`config.mk`:
```
export PLATFORM = asap7
export DESIGN_NAME = alu
export DESIGN_NICKNAME = d
export VERILOG_FILES = /design/src/rtl/alu.sv
export SDC_FILE = /design/constraint.sdc
export NUM_CORES = 1
export LEC_CHECK = 0
export BUFFER_PORTS_ARGS = -buffer_cell BUFx2_ASAP7_75t_R
export CAP_MARGIN = 20
export CORE_ASPECT_RATIO = 2
export CORE_MARGIN = 1
export CORE_UTILIZATION = 62
export CORNER = WC
export CTS_CLUSTER_DIAMETER = 8
export DETAILED_ROUTE_END_ITERATION = 12
export GPL_ROUTABILITY_DRIVEN = 0
export GPL_TIMING_DRIVEN = 1
export HOLD_SLACK_MARGIN = 5.0
export PLACE_DENSITY = 0.87
export SYNTH_ARGS = -nofsm -noshare
export SYNTH_HDL_FRONTEND = slang
export SYNTH_SLANG_ARGS = --single-unit
```
`constraint.sdc`:
```
# times in ps, capacitances in fF
create_clock -name clk -period 3720 [get_ports clk]
set_input_delay 558 -clock clk [delete_from_list [all_inputs] [get_ports clk]]
set_output_delay 558 -clock clk [all_outputs]
set_load 2 [all_outputs]
```
`src/rtl/alu.sv`:
```
// rtl/alu.sv - 8-bit ALU and NV-BDIZC status stage of the microcode 65C02 core
// One-cycle registered result/carry/status; branch condition decoded from registered P.
module alu (
    input  logic       clk,
    input  logic       rst_n,
    input  logic       en,
    input  logic [7:0] R,
    input  logic [7:0] M,
    input  logic [3:0] op,
    input  logic [1:0] ci_sel,
    input  logic [2:0] fl,
    input  logic       bcd,
    input  logic [2:0] cond,
    output logic [7:0] OUT,
    output logic       CO,
    output logic [7:0] P,
    output logic       take
);

    logic [7:0] out_q, out_d;
    logic       co_q, co_d;
    logic [7:0] p_q, p_d;

    logic       ci;
    logic [7:0] m_eff;
    logic [8:0] bin;
    logic [4:0] lo5, hi5;
    logic [3:0] lo_adj, hi_adj;
    logic       hc, dec;
    logic [7:0] res;
    logic       c, v;
    logic       flag;

    always_comb begin
        unique case (ci_sel)
            2'b00:   ci = 1'b0;
            2'b01:   ci = 1'b1;
            2'b10:   ci = p_q[0];
            default: ci = co_q;
        endcase

        m_eff  = (op == 4'd4) ? ~M : M;
        bin    = {1'b0, R} + {1'b0, m_eff} + {8'd0, ci};
        dec    = bcd && p_q[3] && ((op == 4'd3) || (op == 4'd4));
        // lo5[4] clear on SBC means the low nibble borrowed
        lo5    = {1'b0, R[3:0]} + {1'b0, m_eff[3:0]} + {4'd0, ci};
        hc     = lo5 > 5'd9;
        lo_adj = hc ? (lo5[3:0] + 4'd6) : lo5[3:0];
        hi5    = {1'b0, R[7:4]} + {1'b0, M[7:4]} + {4'd0, hc};
        hi_adj = (hi5 > 5'd9) ? (hi5[3:0] + 4'd6) : hi5[3:0];

        res = R;
        c   = 1'b0;
        v   = 1'b0;
        case (op)
            4'd0: res = R | M;
            4'd1: res = R & M;
            4'd2: res = R ^ M;
            4'd3, 4'd4: begin
                res = bin[7:0];
                c   = bin[8];
                v   = (R[7] == m_eff[7]) && (bin[7] != R[7]);
                if (dec && (op == 4'd3)) begin
                    res = {hi_adj, lo_adj};
                    c   = hi5 > 5'd9;
                    v   = (R[7] == M[7]) && (hi5[3] != R[7]);
                end else if (dec) begin
                    if (!lo5[4]) res[3:0] = res[3:0] - 4'd6;
                    if (!bin[8]) res[7:4] = res[7:4] - 4'd6;
                end
            end
            4'd5: res = M;
            4'd6: res = R;
            4'd7: begin
                res = {R[6:0], ci};
                c   = R[7];
            end
            4'd8: begin
                res = {ci, R[7:1]};
                c   = R[0];
            end
            4'd9: res = M & ~R;
            default: res = R;
        endcase
    end

    always_comb begin
        p_d = p_q;
        case (fl)
            3'b001: begin
                p_d[7] = res[7];
                p_d[1] = res == 8'd0;
            end
            3'b010: begin
                p_d[7] = res[7];
                p_d[1] = res == 8'd0;
                p_d[0] = c;
            end
            3'b011: begin
                p_d[7] = res[7];
                p_d[6] = v;
                p_d[1] = res == 8'd0;
                p_d[0] = c;
            end
            3'b100: begin
                p_d[7] = M[7];
                p_d[6] = M[6];
                p_d[1] = (R & M) == 8'd0;
            end
            3'b101: p_d = M;
            3'b110: begin
                p_d[2] = 1'b1;
                p_d[3] = 1'b0;
            end
            3'b111: p_d[op[2:0]] = op[3];
            default: p_d = p_q;
        endcase
        p_d[5:4] = 2'b11;

        // Single-bit flag ops leave the datapath result untouched
        out_d = (fl == 3'b111) ? out_q : res;
        co_d  = (fl == 3'b111) ? co_q : c;
    end

    always_ff @(posedge clk) begin
        if (!rst_n) begin
            out_q <= 8'h00;
            co_q  <= 1'b0;
            p_q   <= 8'h34;
        end else if (en) begin
            out_q <= out_d;
            co_q  <= co_d;
            p_q   <= p_d;
        end
    end

    always_comb begin
        unique case (cond[2:1])
            2'd0:    flag = p_q[7];
            2'd1:    flag = p_q[6];
            2'd2:    flag = p_q[0];
            default: flag = p_q[1];
        endcase
        take = flag == cond[0];
    end

    assign OUT = out_q;
    assign CO  = co_q;
    assign P   = p_q;

endmodule
```
==> results of run 1 <==
cells in the mapped netlist, types with 3 or more instances:
master | instances | share of area
FAx1 | 8 | 0.037
OR2x2 | 9 | 0.018
AND3x1 | 23 | 0.046
NAND2x1 | 23 | 0.046
OA21x2 | 18 | 0.042
AND5x1 | 3 | 0.0080
AO21x1 | 33 | 0.066
AOI211x1 | 7 | 0.028
XOR2x2 | 4 | 0.015
NOR2x1 | 12 | 0.024
AND4x1 | 3 | 0.0070
INVx1 | 49 | 0.049
OA211x2 | 18 | 0.048
XNOR2x1 | 3 | 0.012
BUFx2 | 29 | 0.049
MAJx2 | 4 | 0.012
AO222x2 | 4 | 0.016
AO22x1 | 6 | 0.018
OR3x1 | 16 | 0.032
OAI21x1 | 11 | 0.029
DFFHQNx1 | 15 | 0.10
AO32x1 | 11 | 0.029
XNOR2x2 | 17 | 0.063
INVx2 | 3 | 0.0040
BUFx3 | 6 | 0.012
AND2x2 | 25 | 0.050
OR4x1 | 8 | 0.019
AO221x1 | 9 | 0.030
OAI22x1 | 5 | 0.017
how the worst max path moves through the flow:
stage / end / from / slack, ps / cells past startpoint
2_1_floorplan: P[0] / op[0] / 1998 / 22
3_3_place_gp: P[0] / op[1] / 1834 / 21
3_5_place_dp: P[0] / op[1] / 1797 / 21
4_1_cts: P[0] / op[1] / 1875 / 21
5_1_grt: P[0] / op[1] / 1820 / 21
6_report: P[0] / op[1] / 1863 / 21
flip-flops by register name (all words and copies together), names as in the netlist:
name and count:
CO 1, OUT 8, P 6
cells by family after synthesis:
logic type               Yosys count
AO/OA/AOI/OAI                    133
AND/OR/NAND/NOR                  127
buffers and inverters             89
XOR/XNOR                          24
flip-flops                        15
adder cells (fa/ha/maj)           12
other                              1
power groups by stage:
stage / Clock [mW] / Sequential, mW / Combinational [mW]
floorplan: 0 / 0.00443 / 0.0109
global placement: 0 / 0.00444 / 0.0124
detailed placement: 0 / 0.00445 / 0.0126
CTS: 0.00250 / 0.00432 / 0.0126
global route: 0.00262 / 0.00434 / 0.0132
finish: 0.00251 / 0.00432 / 0.0127
per-stage QoR:
stage	hold WS (ps)	setup WS (ps)	instance area, um2	util
2_1_floorplan	94.9	1998	43.6	-
3_3_place_gp	98.0	1834	46.7	0.683
3_5_place_dp	99.9	1797	46.7	0.683
4_1_cts	100	1875	47.1	0.689
5_1_grt	105	1820	47.1	0.689
6_report	99.3	1863	47.1	0.689
area by class of cell:
class / count / area (um2) / area share
sequential: 15 / 4.37 / 0.0929
clock buffer: 4 / 0.379 / 0.00805
multi-input combinational: 296 / 33.9 / 0.720
tie: 2 / 0.0875 / 0.00186
tap: 86 / 2.51 / 0.0533
inverter: 52 / 2.32 / 0.0492
timing repair buffer: 48 / 3.50 / 0.0743
layer usage:
layer / up-vias / part of all wire / GRT usage
M3: 335 / 0.56 / 0.280
M7: - / 0 / 0
M2: 1999 / 0.26 / 0.206
M4: 56 / 0.10 / 0.0177
M1: 1433 / - / -
M5: 0 / 0.072 / 0.0590
M6: 0 / 0 / 0
tightest hold or removal path: stages (launching register included):
cell,delay (ps)
DFFHQNx1,82
NAND2x1,16
AND3x1,23
==> out/results.tsv, run 1 <==
metric	value	unit
outcome	finished, final reports clean	
Cell variety after synth	43	
Clock Latency Late Sink	71	ps
RR Endpoint	P[0]	
via total after detailed routing	3823	
Die Footprint	110	um2
worst hold path depth	2	
global route total overflow	0	
Synth Instances	401	
Final Power	0.0196	mW
RSZ-0062 raised after global routing	false	
post-CTS sizing	0	
worst-path maximum fanout	21	
crit path time final	1857	ps
Global Route Usage Sum	0.118	
std cell rows	43	
Port-buffer cells	47	
crit end category	register	
peak supply drop	0.357	mV
CTS root buf	BUFx4	
Switching Share	0.400	
Non-Filler Instances	503	
final period utilization	0.499	
Worst Clk Skew	2.20	ps
worst reg-to-reg path cell count	20	
Antenna Violating Nets Remaining	0	
hold path start	P[7]	
CP Launch Type	input pin	
CTS tree	done	
Clk pwr share	0.128	
commonest cells after routing, fill and taps aside	INVx1 (49), BUFx2 (49), AO21x1 (33)	
Yosys warning count	1	
slowest CP cell	FAx1	
Tightest Pin Transition	255	ps
share of cells above drive strength 1	0.388	
post-synthesis xor/xnor area fraction	0.0893	
first-pass GRT wire length	1640	um
async set or reset register ratio after synthesis	0	
DRT Pass-1 Iters	4	
Adder-Cell Fraction of Synth Area	0.0495	
dominant synthesized flop cell	DFFHQNx1	
setup bufs post-CTS	0	
Comb pwr share	0.651	
Synth Cell Area	43.6	um2
Fill cells	411	
FF-to-FF Start	P[0]	
max_slew headroom	0.203	
cell repeated most along the worst path	FAx1	
CP top delay family	adder cells	
Hold WC Path Type	register to register	
compound-gate portion of the synthesized area	0.372	
CP Class	input pin to register	
WL/cell	2.11	um
Avg Inst Size Synth	0.109	um2
CP cell instances	BUFx2 > NOR2x1 > AND3x1 > BUFx2 > XNOR2x2 > FAx1 > OR2x2 > MAJx2 > AND2x2 > FAx1 > AO21x1 > NAND2x1 > FAx1 > MAJx2 > MAJx2 > FAx1 > AO21x1 > AO21x1 > AO222x2 > AO222x2 > OA211x2	
routed wire length	1060	um
clk sink count	15	
Fmax	538	MHz
Die H	13.9	um
vias in the first global route	3567	
Clk pin slew, worst setup/hold paths	27	ps
max cap viols	0	
main combinational cell family by area after synthesis	compound AO/OA/AOI/OAI gates	
Nets	458	
synthesized flop and latch total	15	
Seq pwr share	0.221	
Fin Setup TNS	0	ps
Critical Path RT	3786	ps
Vias/cell	7.60	
DP HPWL	880	um
Initial Util	0.638	
Seq/Total Area, Yosys	0.100	
endpoints failing hold	0	
Slew Limit Fails	0	
setup violators final	0	
routed wl M3	595	um
DRC	0	
DIE WIDTH	7.93	um
CTS max path bufs	2	
simple-gate area share of the yosys netlist	0.267	
Hold EP	P[7]	
Ports	50	
M4 Wirelength	108	um
Cell Count Post-Placement	499	
Int Power	0.0113	mW
P_leak	483	nW
Detailed Route Iter0 Violations	120	
core area	68.3	um2
Buf/Inv on CP	2	
CTS buffer count	3	
Max stage delay on crit path	232	ps
R2R setup slack	2471	ps
CTS Hold Bufs	0	
largest net degree at the start of global routing	22	
sw power	0.00782	mW
P&R area growth vs syn	8.03	%
CP arrival	1923	ps
PwrDens	415	nW/um2
Antenna Cells	0	
H-Tree Depth	1	
WL M2	278	um
(Power assumes the default switching activity.)
==> inputs of run 2 (changes only) <==
CORE_UTILIZATION = 59   (was 62)
PLACE_DENSITY = 0.83   (was 0.87)
clock period = 1850 ps   (was 3720 ps; I/O delays follow)
==> out/results.tsv, run 2 (synthesis gave the netlist of run 1 again) <==
metric	value	unit	change
outcome	finished, final reports clean		
endpoints failing hold	0		unchanged
DIE WIDTH	8.08	um	+1.9%
placed cell areas	46.8	um2	+0.13%
Cell Count Post-Placement	501		+0.40%
largest net degree at the start of global routing	22		unchanged
Slew Limit Fails	0		unchanged
via total after detailed routing	3816		-0.18%
max cap viols	0		unchanged
Tightest Pin Transition	256	ps	+0.393 ps
Non-Filler Instances	505		+0.40%
CP cell instances	BUFx2 > NOR2x1 > AND3x1 > BUFx2 > NAND2x1 > OA211x2 > AO221x1 > AND2x2 > FAx1 > AO21x1 > NAND2x1 > FAx1 > MAJx2 > MAJx2 > FAx1 > AO21x1 > AO21x1 > AO222x2 > AO222x2 > OA211x2		
sw power	0.0159	mW	+100%
Final Util	0.658		-0.0311
RSZ-0062 raised after global routing	false		
Antenna Cells	0		unchanged
WL/cell	2.17	um	+3.3%
Port-buffer cells	47		unchanged
P&R area growth vs syn	8.46	%	
CTS root buf	BUFx4		
crit path time final	1522	ps	
vias in the first global route	3627		+1.7%
Critical Path RT	1918	ps	-1867 ps
Worst Clk Skew	4.19	ps	+1.98 ps
Antenna Violating Nets Remaining	0		unchanged
Clock Latency Late Sink	72	ps	+2 ps
Comb pwr share	0.624		-0.027
CP Class	input pin to register		
CTS tree	done		
worst-path maximum fanout	21		unchanged
PwrDens	853	nW/um2	+110%
max reg flops	8		unchanged
post-CTS sizing	0		unchanged
DRT Pass-1 Iters	4		unchanged
commonest cells after routing, fill and taps aside	INVx1 (49), BUFx2 (48), AO21x1 (33)		
Switching Share	0.393		-0.00642
crit end category	register		
CTS max path bufs	2		unchanged
setup bufs post-CTS	0		unchanged
setup violators final	0		unchanged
CTS buffer count	3		unchanged
most common cell after layout, fill and taps aside	INVx1		
Clk pin slew, worst setup/hold paths	30	ps	+3 ps
routed wire length	1100	um	+3.7%
Buf/Inv on CP	2		unchanged
Ports	50		unchanged
Initial Util	0.607		-0.0312
CTS Hold Bufs	0		unchanged
cell area after layout	47.3	um2	+0.40%
Die Footprint	114	um2	+4.1%
peak supply drop	0.218	mV	-39%
DRC	0		unchanged
CP Launch Type	input pin		
Global Route Usage Sum	0.118		-0.000262
Seq pwr share	0.214		-0.007
Fin Setup TNS	0	ps	unchanged
Max stage delay on crit path	229	ps	-3 ps
core area	71.9	um2	+5.1%
Vias/cell	7.56		-0.58%
clk sink count	15		unchanged
P_leak	486	nW	+0.68%
global route total overflow	0		unchanged
slowest CP cell	FAx1		
Nets	458		unchanged
Clk pwr share	0.162		+0.034
Final Power	0.0403	mW	+110%
Fmax	657	MHz	
Hold WC Path Type	register to register		
DP HPWL	917	um	+4.3%
final period utilization	0.823		
H-Tree Depth	1		unchanged
Detailed Route Iter0 Violations	87		-28%
Int Power	0.0240	mW	+110%
max_slew headroom	0.201		-0.00123
CP arrival	1590	ps	-333 ps
Die H	14.2	um	+2.2%
std cell rows	44		+2.3%
CP top delay family	adder cells		
share of cells above drive strength 1	0.388		unchanged
first-pass GRT wire length	1710	um	+3.9%
-- run 2: cell types whose count changed in the layout (fill, tap and decap cells not counted) --
cell,before,now
BUFx2,49,48
BUFx10,0,1
-- run 2: final cells by class --
type / instances / area [um2]
fillers: 441 / 24.6
tie cells: 2 / 0.0875
repair buffers: 48 / 3.50
well taps: 88 / 2.57
inverters: 52 / 2.32
multi-input cells: 296 / 33.9
clock buffers: 4 / 0.510
flip-flops and latches: 15 / 4.37
-- run 2: layer usage --
| metal | wire length (um) | vias to the layer above | global-route usage |
|---|---|---|---|
| M4 | 104 | 72 | 0.0204 |
| M5 | 99 | 0 | 0.0662 |
| M2 | 286 | 1970 | 0.190 |
| M6 | 0 | 0 | 0 |
| M7 | 0 | - | 0 |
| M3 | 607 | 338 | 0.289 |
| M1 | - | 1436 | - |
-- run 2: through the flow --
stage	worst slack (ps)	hold WS [ps]
6_report	328	99.1
5_1_grt	286	101
4_1_cts	353	99.6
3_5_place_dp	274	98.3
3_3_place_gp	300	98.3
2_1_floorplan	408	94.9
-- run 2: power groups by stage --
stage               clock network [mW]  registers (mW)  logic, mW
global route                   0.00677         0.00867     0.0262
global placement                     0         0.00889     0.0246
detailed placement                   0         0.00890     0.0249
floorplan                            0         0.00886     0.0215
CTS                            0.00655         0.00864     0.0250
finish                         0.00653         0.00863     0.0252
-- run 2: path summary, 6_finish.rpt --
path / start / end / slack [ps] / cells after the start
worst max register to register: P[0] / P[0] / 592 / 20
worst max-delay path: op[1] / P[0] / 328 / 20
worst min-delay path: P[7] / P[7] / 99 / 2
worst min register to register: P[7] / P[7] / 99 / 2
-- run 2: tightest hold or removal path, cell delays in order (launching register included) --
cell and delay, ps:
DFFHQNx1 82, NAND2x1 16, AND3x1 24
